$ cat config.mk
export PLATFORM = ihp-sg13g2
export DESIGN_NAME = j4_uart
export DESIGN_NICKNAME = d
export VERILOG_FILES = /design/src/rtl/j4_uart.sv
export SDC_FILE = /design/constraint.sdc
export NUM_CORES = 1
export LEC_CHECK = 0
export ABC_AREA = 1
export BUFFER_PORTS_ARGS = -buffer_cell sg13g2_buf_2
export CORE_MARGIN = 20
export CORE_UTILIZATION = 61
export CTS_CLUSTER_SIZE = 6
export DETAILED_ROUTE_END_ITERATION = 12
export GPL_TIMING_DRIVEN = 0
export PLACE_DENSITY = 0.84
export RECOVER_POWER = 100
export SYNTH_ARGS = -nofsm -noshare
export SYNTH_HDL_FRONTEND = slang
export SYNTH_SLANG_ARGS = --single-unit
export TNS_END_PERCENT = 5
$ cat constraint.sdc
create_clock -name clk -period 3.1 [get_ports clk]
set_input_delay 0.31 -clock clk [delete_from_list [all_inputs] [get_ports clk]]
set_output_delay 0.31 -clock clk [all_outputs]
set_load 0.05 [all_outputs]
$ cat src/rtl/j4_uart.sv
// Memory-mapped 8N1 UART responding on the j4 core IO port: TX holding register and serializer,
// RX deserializer with status flags (valid, overrun, framing error).
`timescale 1ns/1ps
module j4_uart #(
  parameter int               WIDTH        = 16,
  parameter logic [WIDTH-1:0] BASE         = 16'h7000,
  parameter int               CLKS_PER_BIT = 434
) (
  input  logic             clk,
  input  logic             rst_n,
  input  logic             io_we,
  input  logic             io_re,
  input  logic [WIDTH-1:0] io_ptr,
  input  logic [WIDTH-1:0] io_in,
  output logic [WIDTH-1:0] io_out,
  input  logic             uart_rx,
  output logic             uart_tx
);

  localparam int               CW        = $clog2(CLKS_PER_BIT);
  localparam logic [CW-1:0]    BIT_LAST  = CW'(CLKS_PER_BIT - 1);
  localparam logic [CW-1:0]    HALF_LAST = CW'(CLKS_PER_BIT / 2 - 1);
  localparam logic [WIDTH-1:0] ADDR_STAT = BASE + WIDTH'(1);

  typedef enum logic [1:0] {IDLE, START, DATA, STOP} state_t;

  state_t        tx_state, tx_state_n;
  logic [CW-1:0] tx_cnt, tx_cnt_n;
  logic [2:0]    tx_idx, tx_idx_n;
  logic [7:0]    tx_shift, tx_shift_n;
  logic          tx_line_n, tx_busy, tx_start, tx_last;

  state_t        rx_state, rx_state_n;
  logic [CW-1:0] rx_cnt, rx_cnt_n;
  logic [2:0]    rx_idx, rx_idx_n;
  logic [7:0]    rx_shift, rx_shift_n;
  logic          rx_s1, rx_s2, rx_prev, rx_done, rx_last;

  logic [7:0]    rx_byte;
  logic          rx_valid, rx_overrun, frame_err;
  logic          wr_data, wr_ctrl, rd_data, rx_load, ovr_set, fe_set;

  // Upper write-data bits carry nothing for this peripheral.
  logic unused_io_in;
  assign unused_io_in = ^io_in[WIDTH-1:8];

  assign wr_data = io_we && (io_ptr == BASE);
  assign wr_ctrl = io_we && (io_ptr == ADDR_STAT);
  assign rd_data = io_re && (io_ptr == BASE);

  always_comb begin
    io_out = '0;
    if (io_re) begin
      if (io_ptr == BASE)           io_out[7:0] = rx_byte;
      else if (io_ptr == ADDR_STAT) io_out[3:0] = {frame_err, rx_overrun, rx_valid, tx_busy};
    end
  end

  assign tx_busy  = (tx_state != IDLE);
  assign tx_last  = (tx_cnt == BIT_LAST);
  // Accepting in the last stop-bit cycle gives back-to-back frames without an idle gap.
  assign tx_start = wr_data && ((tx_state == IDLE) || ((tx_state == STOP) && tx_last));

  always_ff @(posedge clk or negedge rst_n) begin
    if (!rst_n) begin
      tx_state <= IDLE;
      tx_cnt   <= '0;
      tx_idx   <= '0;
      tx_shift <= '0;
      uart_tx  <= 1'b1;
    end else begin
      tx_state <= tx_state_n;
      tx_cnt   <= tx_cnt_n;
      tx_idx   <= tx_idx_n;
      tx_shift <= tx_shift_n;
      uart_tx  <= tx_line_n;
    end
  end

  always_comb begin
    tx_state_n = tx_state;
    tx_cnt_n   = tx_cnt + 1'b1;
    tx_idx_n   = tx_idx;
    tx_shift_n = tx_shift;
    tx_line_n  = uart_tx;
    case (tx_state)
      IDLE: begin
        tx_cnt_n  = '0;
        tx_line_n = 1'b1;
      end
      START: if (tx_last) begin
        tx_state_n = DATA;
        tx_cnt_n   = '0;
        tx_idx_n   = '0;
        tx_line_n  = tx_shift[0];
      end
      DATA: if (tx_last) begin
        tx_cnt_n = '0;
        if (tx_idx == 3'd7) begin
          tx_state_n = STOP;
          tx_line_n  = 1'b1;
        end else begin
          tx_idx_n   = tx_idx + 3'd1;
          tx_shift_n = {1'b0, tx_shift[7:1]};
          tx_line_n  = tx_shift[1];
        end
      end
      STOP: if (tx_last) begin
        tx_state_n = IDLE;
        tx_cnt_n   = '0;
      end
      default: tx_state_n = IDLE;
    endcase
    if (tx_start) begin
      tx_state_n = START;
      tx_cnt_n   = '0;
      tx_shift_n = io_in[7:0];
      tx_line_n  = 1'b0;
    end
  end

  always_ff @(posedge clk or negedge rst_n) begin
    if (!rst_n) begin
      rx_s1    <= 1'b1;
      rx_s2    <= 1'b1;
      rx_prev  <= 1'b1;
      rx_state <= IDLE;
      rx_cnt   <= '0;
      rx_idx   <= '0;
      rx_shift <= '0;
    end else begin
      rx_s1    <= uart_rx;
      rx_s2    <= rx_s1;
      rx_prev  <= rx_s2;
      rx_state <= rx_state_n;
      rx_cnt   <= rx_cnt_n;
      rx_idx   <= rx_idx_n;
      rx_shift <= rx_shift_n;
    end
  end

  assign rx_last = (rx_cnt == BIT_LAST);

  always_comb begin
    rx_state_n = rx_state;
    rx_cnt_n   = rx_cnt + 1'b1;
    rx_idx_n   = rx_idx;
    rx_shift_n = rx_shift;
    rx_done    = 1'b0;
    case (rx_state)
      IDLE: begin
        rx_cnt_n = '0;
        if (rx_prev && !rx_s2) rx_state_n = START;
      end
      // Half-bit wait re-checks the start bit so short glitches are rejected.
      START: if (rx_cnt == HALF_LAST) begin
        rx_cnt_n   = '0;
        rx_idx_n   = '0;
        rx_state_n = rx_s2 ? IDLE : DATA;
      end
      DATA: if (rx_last) begin
        rx_cnt_n   = '0;
        rx_shift_n = {rx_s2, rx_shift[7:1]};
        if (rx_idx == 3'd7) rx_state_n = STOP;
        else                rx_idx_n   = rx_idx + 3'd1;
      end
      STOP: if (rx_last) begin
        rx_cnt_n   = '0;
        rx_done    = 1'b1;
        rx_state_n = IDLE;
      end
      default: rx_state_n = IDLE;
    endcase
  end

  // A data read at the completion edge frees the buffer, so the new byte loads without overrun.
  assign rx_load = rx_done && rx_s2 && (!rx_valid || rd_data);
  assign ovr_set = rx_done && rx_s2 && rx_valid && !rd_data;
  assign fe_set  = rx_done && !rx_s2;

  always_ff @(posedge clk or negedge rst_n) begin
    if (!rst_n) begin
      rx_byte    <= '0;
      rx_valid   <= 1'b0;
      rx_overrun <= 1'b0;
      frame_err  <= 1'b0;
    end else begin
      if (rx_load) rx_byte <= rx_shift;
      if (rx_load)      rx_valid <= 1'b1;
      else if (rd_data) rx_valid <= 1'b0;
      if (ovr_set)                     rx_overrun <= 1'b1;
      else if (wr_ctrl && io_in[2])    rx_overrun <= 1'b0;
      if (fe_set)                      frame_err  <= 1'b1;
      else if (wr_ctrl && io_in[3])    frame_err  <= 1'b0;
    end
  end

endmodule

==> results of run 1 <==
-- report_power, final --
group | internal [mW] | switching, mW
sequential | 1.05 | 0.0286
clock | 0.393 | 0.219
combinational | 0.0607 | 0.104
-- placed cells by master, fill, tap and decap left out, types with 2 or more instances in the layout --
cell type	instances
nand2_1	93
dfrbpq_1	59
inv_1	54
nand3_1	43
nor2_1	36
buf_1	36
buf_2	27
nor3_1	21
buf_8	17
o21ai_1	14
a21oi_1	8
mux2_1	8
tielo	8
nor2_2	7
nand2_2	7
nor2b_1	6
and2_1	5
nand4_1	5
nand2b_1	4
dlygate4sd2_1	3
nor4_1	2
-- path summary, 6_finish.rpt --
check / start / end / slack, ns / cells after the start
setup / recovery: tx_state[1] / tx_shift[5] / 1.19 / 10
hold / removal: uart_rx / rx_s1 / 0.09 / 2
setup reg to reg: tx_state[1] / tx_shift[5] / 1.19 / 10
hold reg to reg: rx_s1 / rx_s2 / 0.19 / 0
max in group asynchronous: rst_n / rx_cnt[2] / 2.26 / 4
min in group asynchronous: rst_n / tx_shift[2] / 0.48 / 3
-- layout make-up --
cell class	count	area (um2)	area share
flip-flops and latches	59	2890	0.4420
multi-input cells	266	2321	0.3549
repair buffers	55	448.2	0.06853
clock buffers	17	391.9	0.05993
inverters	50	277.6	0.04245
plain buffers	12	125.2	0.01915
tie cells	8	58.06	0.008879
clock inverters	5	27.22	0.004162
-- cell families after synthesis --
group / count (synthesis)
AO/OA/AOI/OAI: 24
XOR/XNOR: 2
buffers and inverters: 62
flip-flops: 59
multiplexers: 8
other: 1
AND/OR/NAND/NOR: 232
-- stage by stage --
step | cells | area [um2] | util | hold WS (ns) | power [mW]
after CTS | 472 | 6621 | 0.7602 | 0.07618 | 1.876
after global placement | 432 | 6071 | 0.6971 | 0.1845 | 1.250
final | 472 | 6539 | 0.7508 | 0.08922 | 1.859
after global routing | 472 | 6539 | 0.7508 | 0.07109 | 1.928
after floorplan | 395 | 5735 | - | 0.1836 | 1.203
after detailed placement | 450 | 6202 | 0.7121 | 0.1856 | 1.259
-- registers in the layout, summed over array words and instances, names as in the netlist, 2 cells and up --
register  flops
tx_cnt        9
rx_byte       8
rx_shift      8
tx_state      2
rx_cnt        9
tx_idx        3
rx_state      2
rx_idx        3
tx_shift      8
-- critical path, delay by kind of cell (launching register included) --
| family | cells | cell delay, ns |
|---|---|---|
| flip-flops | 1 | 0.22 |
| buffers and inverters | 4 | 0.77 |
| AND/OR/NAND/NOR | 6 | 0.81 |
-- per-layer routing --
metal   vias to the layer above  wire, um  track usage
Metal1                     1442         -            -
Metal5                        -         0            0
Metal3                       38      4494       0.1221
Metal4                        0       149            0
Metal2                     1155      5003       0.1900
==> metrics.log, run 1 <==
INFO  metric combinational_family_with_the_most_area_after_synthesis = simple AND/OR/NAND/NOR gates
INFO  metric initial_core_util = 0.6527
INFO  metric core = 8709 um2
INFO  metric grt_pass1_wl = 15650 um
INFO  metric die-width = 136.5 um
INFO  metric top_fanout_value_on_the_critical_path = 8
INFO  metric critPathCaptureType = flop
INFO  metric hold_viol_final = 0
INFO  metric totalNegativeSetupSlack = 0 ns
INFO  metric htree_num_levels = 4
INFO  metric vdd_drop_max = 5.836 mV
INFO  metric cts_tree = done
INFO  metric postSynthCellCount = 388
INFO  metric cts.repair.resized = 0
INFO  metric synth_top_cells_by_area = dfrbpq_1, nand2_1, nand3_1
INFO  metric worst_ep_required_time = 3.31 ns
INFO  metric fin_ws = 1.195 ns
INFO  metric tritoncts.num_buffers = 17
INFO  metric clk_root_buffer_cell = buf_4
INFO  metric placement_rows = 24
INFO  metric transition_time_at_the_pin_with_the_least_slew_margin = 0.3349 ns
INFO  metric skew = 0.004062 ns
INFO  metric synth-xor-area-share = 0.005107
INFO  metric timing.critical_path.slowest_stage_cell = dlygate4sd2_1
INFO  metric synth_area_per_cell = 14.65 um2
INFO  metric syn-cell-area = 5685 um2
INFO  metric port-buffer-count = 37
INFO  metric post_synth_and_or_nand_nor_area_fraction = 0.3492
INFO  metric dp_slack = 1.408 ns
INFO  metric grt_antenna_before_repair = 0
INFO  metric final-max-slew-violation-count = 0
INFO  metric failed_checks = max-fanout violations
INFO  metric first_pass_drt_iterations = 4
INFO  metric detail_route.drc_violations = 0
INFO  metric drv_fanout = 1
INFO  metric leakage_dissipation = 172.3 nW
INFO  metric drt-wirelength-per-cell = 20.44 um
INFO  metric critical-path-top-cell-by-count = nand2_1
INFO  metric synth.lib_cells_used.distinct = 30
INFO  metric num_vias = 2635
INFO  metric clk-insertion-delay-late = 0.33 ns
INFO  metric synth_top_cell_area_share = 0.5085
INFO  metric layout_min_cycle_time = 1.905 ns
INFO  metric via_per_inst = 5.583
INFO  metric synth_common_cells = nand2_1, dfrbpq_1, inv_1
INFO  metric timing_worst_setup_path_type = flop to flop
INFO  metric grt_remaining_overflow = 0
INFO  metric max_freq = 0.5248 GHz
INFO  metric power-per-cell-area = 284.2 nW/um2
INFO  metric grt_pass1_vias = 2724
INFO  metric startpoint_type = flop
INFO  metric numClockSinks = 59
INFO  metric run_status = complete, but fails checks
INFO  metric dr.first_iter.drc_count = 225
INFO  metric grt_max_degree = 17
INFO  metric layout-drive-gt1-share = 0.1314
INFO  metric synthToLayoutAreaGrowth = 15.03%
INFO  metric worst_path_largest_cell_delay = 0.30 ns
INFO  metric post_cts.repair.setup_buffers = 0
INFO  metric route.antenna.remaining_nets = 0
INFO  metric route.final.wire_length = 9647 um
INFO  metric num_io_pins = 54
INFO  metric grtUsageTotal = 0.07610
INFO  metric fillCellCount = 397
INFO  metric timing.hold.worst.class = input port to flop
INFO  metric setup_viol = 0
INFO  metric yosys.area.top_type = dfrbpq_1
INFO  metric yosys_register_bits = 59
INFO  metric part_of_the_cycle_the_worst_path_needs = 0.6146
INFO  metric num-nets-final = 506
INFO  metric area_fraction_in_compound_gates_after_synthesis = 0.03925
INFO  metric worst_setup_hold_path_clk_slew = 0.03 ns
INFO  metric ctsLongestPathBuffers = 2
INFO  metric num_antenna_cells = 0
INFO  metric max_slew_margin = 0.8664
INFO  metric dpl.hpwl = 7298 um
INFO  metric die-area = 18640 um2
INFO  metric max-cap-violations = 0
INFO  metric taps = 0
INFO  metric yosys_warnings = 1
INFO  metric cp.arrival = 2.12 ns
INFO  metric crit_path_cell_trace = nor2_1, inv_1, nand2_1, buf_1, nand2_1, dlygate4sd2_1, buf_1, nand2_1, nand2_2, nand2_2
INFO  metric yosysSeqAreaShare = 0.5085
INFO  metric synth_flop_cell = dfrbpq_1
INFO  metric die_h = 136.5 um
INFO  metric postCtsHoldBufs = 0
INFO  metric synth_mux_area_frac = 0.02553
INFO  metric final_weighted_congestion_in_routability_driven_placement = 0.5097
INFO  metric setup_repair_after_global_routing_missed_its_margin = no
INFO  metric yosysMostFrequentCell = nand2_1
No activity file was read; power rests on OpenSTA's default activity.
==> run 2, diff against run 1 <==
Settings changed: ABC_AREA 1 to 0, CORE_UTILIZATION 61 to 51, PLACE_DENSITY 0.84 to 0.75.
Clock period 3.1 ns to 1.75 ns, I/O delays scaled along.
==> run 2 against run 1 <==
The run still ends with max-fanout violations unresolved. Register-to-register slack worse by 1.0 ns. Clock skew is 0.0011 ns higher. Power is 62% higher. First-iteration DRC count is 59% lower. Synthesized cell count is 26% lower. Clock-buffer cell count stayed put. Hold slack worse by 0.057 ns. Via count is 17% lower. Design area is 5.4% lower.
==> metrics.log, run 2 <==
INFO  metric port-buffer-count = 37 (unchanged)
INFO  metric synth.lib_cells_used.distinct = 32 (+6.7%)
INFO  metric crit_path_cell_trace = nand2_2, nor4_1, nand4_1, a21oi_2, mux2_1
INFO  metric drt-wirelength-per-cell = 22.82 um (+12%)
INFO  metric die_h = 141.9 um (+3.9%)
INFO  metric syn-cell-area = 5296 um2 (-6.8%)
INFO  metric post_cts.repair.setup_buffers = 0 (unchanged)
INFO  metric yosys_register_bits = 59 (unchanged)
INFO  metric clk_root_buffer_cell = buf_4
INFO  metric part_of_the_cycle_the_worst_path_needs = 0.8875 (+0.2729)
INFO  metric postCtsHoldBufs = 1 (+1)
INFO  metric leakage_dissipation = 269.0 nW (+56%)
INFO  metric fin_util = 0.6218 (-0.1291)
INFO  metric via_per_inst = 5.871 (+5.2%)
INFO  metric num_vias = 2178 (-17%)
INFO  metric cts.repair.resized = 0 (unchanged)
INFO  metric num-nets-final = 405 (-20%)
INFO  metric hold_path_depth = 2 (unchanged)
INFO  metric worst_setup_hold_path_clk_slew = 0.03 ns (about the same)
INFO  metric yosysSeqAreaShare = 0.5457 (+0.03728)
INFO  metric totalNegativeSetupSlack = 0 ns (unchanged)
INFO  metric yosys_warnings = 1 (unchanged)
INFO  metric most-common-layout-cells = dfrbpq_1, buf_1, mux2_1, nor2_1, buf_2
INFO  metric detail_route.drc_violations = 0 (unchanged)
INFO  metric htree_num_levels = 4 (unchanged)
INFO  metric num_antenna_cells = 0 (unchanged)
INFO  metric cts_tree = done
INFO  metric sum_of_internal_switching_and_leakage_power = 3.008 mW (+62%)
INFO  metric run_status = complete, but fails checks
INFO  metric ctsLongestPathBuffers = 2 (unchanged)
INFO  metric synth_top_cells_by_area = dfrbpq_1, mux2_1, nor2_1
INFO  metric origin_of_the_worst_min_delay_path = io_in[5]
INFO  metric critPathCaptureType = flop
INFO  metric worst_path_largest_cell_delay = 0.41 ns (+0.11 ns)
INFO  metric synth_top_cell_area_share = 0.5457 (+0.03728)
INFO  metric setup_viol = 0 (unchanged)
INFO  metric numClockSinks = 59 (unchanged)
INFO  metric worst_ep_required_time = 1.96 ns (-1.35 ns)
INFO  metric grt_remaining_overflow = 0 (unchanged)
INFO  metric setup_repair_after_global_routing_missed_its_margin = no
INFO  metric timing.hold.worst.class = input port to flop
INFO  metric top_regs = rx_cnt: 9 flops, tx_cnt: 9 flops
INFO  metric route.antenna.remaining_nets = 0 (unchanged)
INFO  metric grt_pass1_vias = 2317 (-15%)
INFO  metric holdPathEnd = tx_shift[5]
INFO  metric die-width = 141.9 um (+3.9%)
INFO  metric synth_area_per_cell = 18.33 um2 (+25%)
INFO  metric drv_fanout = 1 (unchanged)
INFO  metric r2r-end = rx_byte[1]
INFO  metric wl_metal4 = 95 um (-36%)
INFO  metric tritoncts.num_buffers = 17 (unchanged)
INFO  metric top_fanout_value_on_the_critical_path = 8 (unchanged)
INFO  metric timing.critical_path.depth = 5 (-5)
INFO  metric transition_time_at_the_pin_with_the_least_slew_margin = 0.4751 ns (+0.1402 ns)
INFO  metric r2r-start = rx_cnt[5]
INFO  metric cp.arrival = 1.76 ns (-0.36 ns)
INFO  metric yosys.area.top_type = dfrbpq_1
INFO  metric num_io_pins = 54 (unchanged)
INFO  metric final_weighted_congestion_in_routability_driven_placement = 0.4785 (-6.1%)
INFO  metric layout_min_cycle_time = 1.553 ns (-0.3523 ns)
INFO  metric initial_core_util = 0.5321 (-0.1206)
INFO  metric timing_worst_setup_path_type = flop to flop
INFO  metric failed_checks = max-fanout violations
INFO  metric skew = 0.005141 ns (+0.001079 ns)
INFO  metric synthToLayoutAreaGrowth = 16.86%
INFO  metric layout-drive-gt1-share = 0.1348 (+0.003415)
INFO  metric yosysMostFrequentCell = dfrbpq_1
INFO  metric clk-insertion-delay-late = 0.33 ns (about the same)
INFO  metric grtUsageTotal = 0.06295 (-0.01315)
INFO  metric grt_pass1_wl = 13910 um (-11%)
INFO  metric dr_wl_metal3 = 3720 um (-17%)
INFO  metric startpoint_type = flop
INFO  metric max-cap-violations = 0 (unchanged)
INFO  metric max_slew_margin = 0.8105 (-0.05590)
INFO  metric r2r_cells = 5 (-5)
INFO  metric hold_viol_final = 0 (unchanged)
INFO  metric first_pass_drt_iterations = 4 (unchanged)
INFO  metric leading_cell_type_in_the_layout_fill_and_taps_excluded = dfrbpq_1
INFO  metric crit_buf_inv = 0 (-4)
INFO  metric route.final.wire_length = 8468 um (-12%)
INFO  metric dpl.hpwl = 6440 um (-12%)
INFO  metric cpLargestDelayFamily = simple AND/OR/NAND/NOR gates
INFO  metric dr.first_iter.drc_count = 93 (-59%)
INFO  metric max_freq = 0.6439 GHz (+23%)
INFO  metric metal2Wirelength = 4652 um (-7.0%)
INFO  metric synth_common_cells = dfrbpq_1, mux2_1, nor2_1
INFO  metric power-per-cell-area = 486.1 nW/um2 (+71%)
INFO  metric die-area = 20140 um2 (+8.0%)
INFO  metric placement_rows = 26 (+8.3%)
INFO  metric timing.critical_path.slowest_stage_cell = nor4_1
INFO  metric synth_flop_cell = dfrbpq_1
INFO  metric core = 9954 um2 (+14%)
INFO  metric postSynthCellCount = 289 (-26%)
INFO  metric grt_antenna_before_repair = 0 (unchanged)
INFO  metric vdd_drop_max = 3.394 mV (-42%)
INFO  metric taps = 0 (unchanged)
INFO  metric final-max-slew-violation-count = 0 (unchanged)
INFO  metric fillCellCount = 510 (+28%)
INFO  metric grt_max_degree = 17 (unchanged)
INFO  metric worst_case_register_to_register_setup_slack = 0.20 ns (-1.00 ns)
[run 2: cell count changes after synthesis, sizes merged, moves of 4 or more]
cell,delta
mux2,+24
nand3,-31
xnor2,+8
nor2,-12
xor2,+6
inv,-33
nor2b,-4
nand2,-73
nor3,-14
nand2b,+4
nor4,+5
[run 2: worst max path at each step]
stage | endpoint | slack, ns | from
after global routing | rx_byte[0] | 0.09 | rx_cnt[0]
after detailed placement | io_out[3] | 0.26 | io_ptr[9]
after global placement | io_out[3] | 0.26 | io_ptr[4]
after floorplan | io_out[0] | 0.39 | io_ptr[4]
final | rx_byte[1] | 0.20 | rx_cnt[5]
after CTS | io_out[0] | 0.24 | tx_state[0]
[run 2: layout make-up]
class | instances | area, um2 | share of cell area
sequential | 59 | 2890 | 0.4670
tie | 8 | 58.06 | 0.009381
clock buffer | 17 | 391.9 | 0.06332
clock inverter | 5 | 27.22 | 0.004398
inverter | 17 | 92.53 | 0.01495
buffer | 15 | 108.9 | 0.01759
multi-input combinational | 197 | 2175 | 0.3515
timing repair buffer | 53 | 444.5 | 0.07183
[run 2: per-layer routing]
layer	vias up	share of wire	GRT usage
Metal2	978	0.55	0.1609
Metal4	0	0.011	0
Metal3	20	0.44	0.09851
Metal5	-	0	0
Metal1	1180	-	-
[run 2: stage by stage]
| step | hold slack (ns) | setup WS, ns | cells | instance area [um2] |
|---|---|---|---|---|
| final | 0.03193 | 0.1969 | 371 | 6189 |
| after global routing | 0.003635 | 0.08718 | 371 | 6189 |
| after CTS | 0.01869 | 0.2392 | 371 | 6227 |
| after detailed placement | 0.1889 | 0.2626 | 348 | 5792 |
| after global placement | 0.1844 | 0.2645 | 333 | 5683 |
| after floorplan | 0.1836 | 0.3943 | 296 | 5347 |
[run 2: cells by family (layout without fill, tap and decap cells)]
family	Yosys count	count (layout)	share of synthesized area
compound gates	32	32	0.06130
flops	59	59	0.5457
other cells	1	8	0.001370
buf+inv	32	107	0.04008
xor+xnor	16	16	0.04385
simple gates	117	117	0.1980
mux	32	32	0.1096
[run 2: power by group]
part | switching [mW] | internal [mW]
sequential | 0.00597 | 1.83
clock | 0.385 | 0.696
combinational | 0.0594 | 0.0364
total | 0.450 | 2.56
==> run 3, diff against run 2 <==
==> constraint.sdc (replaced) <==
create_clock -name clk -period 1.75 [get_ports clk]
set_input_delay 0.0875 -clock clk [delete_from_list [all_inputs] [get_ports clk]]
set_output_delay 0.0875 -clock clk [all_outputs]
set_load 0.05 [all_outputs]
==> run 3 against run 2 <==
The run still ends with max-fanout violations unresolved. Critical path depth increased by 4. Cell count up 2.2%. Highest routed layer unchanged. Via count is 0.78% higher. Routed wire length rose by 1.1%. Critical endpoint is now tx_shift[0]. Maximum frequency increased by 8.7%. Sequential cell count is the same. Global-route usage up 0.081 points. Critical path type unchanged. Die area did not move.
==> metrics.log, run 3 (synthesis gave the netlist of run 2 again) <==
INFO  metric worst_ep_required_time = 1.96 ns (about the same)
INFO  metric cell_internal_pwr = 2.567 mW (+0.36%)
INFO  metric max_slew_margin = 0.8519 (+0.04134)
INFO  metric max_freq = 0.6999 GHz (+8.7%)
INFO  metric timing_worst_setup_path_type = flop to flop
INFO  metric r2r-end = tx_shift[0]
INFO  metric dpl.hpwl = 6440 um (unchanged)
INFO  metric top_fanout_value_on_the_critical_path = 8 (unchanged)
INFO  metric critPathCaptureType = flop
INFO  metric setup_viol = 0 (unchanged)
INFO  metric area_taken_by_multi_input_logic_gates = 2186 um2 (+0.50%)
INFO  metric vdd_drop_max = 2.611 mV (-23%)
INFO  metric htree_num_levels = 4 (unchanged)
INFO  metric setup_repair_after_global_routing_missed_its_margin = no
INFO  metric route.antenna.remaining_nets = 0 (unchanged)
INFO  metric grt_pass1_vias = 2356 (+1.7%)
INFO  metric first_pass_drt_iterations = 4 (unchanged)
INFO  metric dp_slack = 0.3598 ns (+0.09720 ns)
INFO  metric placement_rows = 26 (unchanged)
INFO  metric port-buffer-count = 37 (unchanged)
INFO  metric origin_of_the_worst_min_delay_path = io_we
INFO  metric power-per-cell-area = 476.5 nW/um2 (-2.0%)
INFO  metric totalNegativeSetupSlack = 0 ns (unchanged)
INFO  metric r2r-start = tx_state[0]
INFO  metric placed_cell_areas = 5792 um2 (unchanged)
INFO  metric clk_root_buffer_cell = buf_4
INFO  metric leading_cell_type_in_the_layout_fill_and_taps_excluded = dfrbpq_1
INFO  metric clk-insertion-delay-late = 0.33 ns (about the same)
INFO  metric num_antenna_cells = 0 (unchanged)
INFO  metric most-common-layout-cells = dfrbpq_1, buf_1, mux2_1, nor2_1, buf_2
INFO  metric synthToLayoutAreaGrowth = 19.56%
INFO  metric total_switching_power = 0.4496 mW (about the same)
INFO  metric numClockSinks = 59 (unchanged)
INFO  metric drt-wirelength-per-cell = 22.58 um (-1.1%)
INFO  metric core = 9954 um2 (unchanged)
INFO  metric drv_fanout = 1 (unchanged)
INFO  metric hold_viol_final = 0 (unchanged)
INFO  metric crit_path_cell_trace = buf_1, buf_1, inv_1, nand3_1, nor2_1, buf_1, buf_1, mux2_1, mux2_1
INFO  metric transition_time_at_the_pin_with_the_least_slew_margin = 0.3714 ns (-0.1037 ns)
INFO  metric combinational_power_share = 0.035 (+0.003)
INFO  metric part_of_the_cycle_the_worst_path_needs = 0.8164 (-0.07106)
INFO  metric startpoint_type = flop
INFO  metric holdPathEnd = frame_err
INFO  metric dr.first_iter.drc_count = 128 (+38%)
INFO  metric taps = 0 (unchanged)
INFO  metric ctsLongestPathBuffers = 2 (unchanged)
INFO  metric worst_setup_hold_path_clk_slew = 0.03 ns (about the same)
INFO  metric fin_ws = 0.3213 ns (+0.1244 ns)
INFO  metric max-cap-violations = 0 (unchanged)
INFO  metric via_per_inst = 5.792 (-1.3%)
INFO  metric run_status = complete, but fails checks
INFO  metric fillCellCount = 500 (-2.0%)
INFO  metric hold_path_depth = 4 (+2)
INFO  metric worst_case_register_to_register_setup_slack = 0.32 ns (+0.12 ns)
INFO  metric num_io_pins = 54 (unchanged)
INFO  metric initial_core_util = 0.5321 (unchanged)
INFO  metric critical-path-top-cell-by-count = buf_1
INFO  metric layout_min_cycle_time = 1.429 ns (-0.1244 ns)
INFO  metric cp.arrival = 1.64 ns (-0.12 ns)
INFO  metric cts_tree = done
INFO  metric grt_pass1_wl = 14130 um (+1.6%)
INFO  metric top_regs = rx_cnt: 9 flops, tx_cnt: 9 flops
INFO  metric grt_max_degree = 17 (unchanged)
INFO  metric post_cts.repair.setup_buffers = 0 (unchanged)
INFO  metric grt_remaining_overflow = 0 (unchanged)
INFO  metric grt_antenna_before_repair = 0 (unchanged)
INFO  metric die-width = 141.9 um (unchanged)
INFO  metric skew = 0.004228 ns (-0.0009129 ns)
INFO  metric p_clk_frac = 0.357 (-0.002)
INFO  metric num-nets-final = 413 (+2.0%)
INFO  metric r2r_cells = 9 (+4)
INFO  metric grtUsageTotal = 0.06376 (+0.0008142)
INFO  metric num_vias = 2195 (+0.78%)
INFO  metric timing.critical_path.slowest_stage_cell = buf_1
INFO  metric tritoncts.num_buffers = 17 (unchanged)
INFO  metric worst_path_largest_cell_delay = 0.20 ns (-0.21 ns)
INFO  metric stdcell_area = 6332 um2 (+2.3%)
INFO  metric route.final.wire_length = 8559 um (+1.1%)
INFO  metric detail_route.drc_violations = 0 (unchanged)
INFO  metric leakage_dissipation = 262.9 nW (-2.3%)
INFO  metric final-max-slew-violation-count = 0 (unchanged)
INFO  metric layout-drive-gt1-share = 0.1372 (+0.002432)
INFO  metric die-area = 20140 um2 (unchanged)
INFO  metric failed_checks = max-fanout violations
INFO  metric sequentialPowerShare = 0.607 (-0.002)
INFO  metric timing.hold.worst.class = input port to flop
INFO  metric die_h = 141.9 um (unchanged)
INFO  metric register_area = 2890 um2 (unchanged)
INFO  metric final_weighted_congestion_in_routability_driven_placement = 0.4785 (unchanged)
INFO  metric switching_share = 0.1490 (-0.0005440)
-- run 3: cell count changes in the layout (fill, tap and decap cells not counted), sizes merged --
cell	previous run	this run
dlygate4sd3	1	9
-- run 3: per-layer routing --
metal,wire length (um),part of all wire,track usage
Metal2,4740,0.55,0.1633
Metal3,3726,0.44,0.09957
Metal4,93,0.011,0
Metal5,0,0,0
-- run 3: layout make-up --
type / instances / share of cell area
Tie cell: 8 / 0.009169
Clock buffer: 17 / 0.06189
Inverter: 17 / 0.01461
Multi-Input combinational cell: 197 / 0.3453
Buffer: 15 / 0.01719
Timing Repair Buffer: 61 / 0.09112
Clock inverter: 5 / 0.004298
Sequential cell: 59 / 0.4564
-- run 3: stage by stage --
stage	utilization	hold WS (ns)	power (mW)	instances
after floorplan	-	0.1383	1.894	296
after global placement	0.5709	0.1844	1.937	333
after detailed placement	0.5818	0.1889	1.944	348
after CTS	0.6387	0.01476	3.042	379
after global routing	0.6362	0.01585	3.113	379
final	0.6362	0.02784	3.017	379
-- run 3: what timing repair did --
action / in CTS / in global routing
gates resized for setup: 0 / 0
hold endpoints to repair: 9 / 0
hold buffers: 9 / 0
-- run 3: worst max-delay path by stage --
stage | start | end | slack [ns] | cells past startpoint
global route | tx_state[0] | io_out[0] | 0.20 | 5
floorplan | io_ptr[4] | io_out[0] | 0.57 | 5
detailed placement | tx_state[0] | tx_shift[0] | 0.36 | 9
finish | tx_state[0] | tx_shift[0] | 0.32 | 9
global placement | rx_cnt[0] | rx_byte[6] | 0.40 | 5
CTS | tx_state[0] | io_out[0] | 0.33 | 5
-- run 3: worst max-delay path: cells and delay by family (launching register included) --
kind / cells / cell delay (ns)
mux: 2 / 0.32
buf+inv: 5 / 0.65
flops: 1 / 0.17
simple gates: 2 / 0.17
-- run 3: power groups by stage --
stage / sequential, mW / clock, mW / combinational [mW]
6_report: 1.83 / 1.08 / 0.107
2_1_floorplan: 1.85 / 0 / 0.0446
3_5_place_dp: 1.85 / 0 / 0.0941
3_3_place_gp: 1.85 / 0 / 0.0871
5_1_grt: 1.83 / 1.16 / 0.117
4_1_cts: 1.83 / 1.10 / 0.107
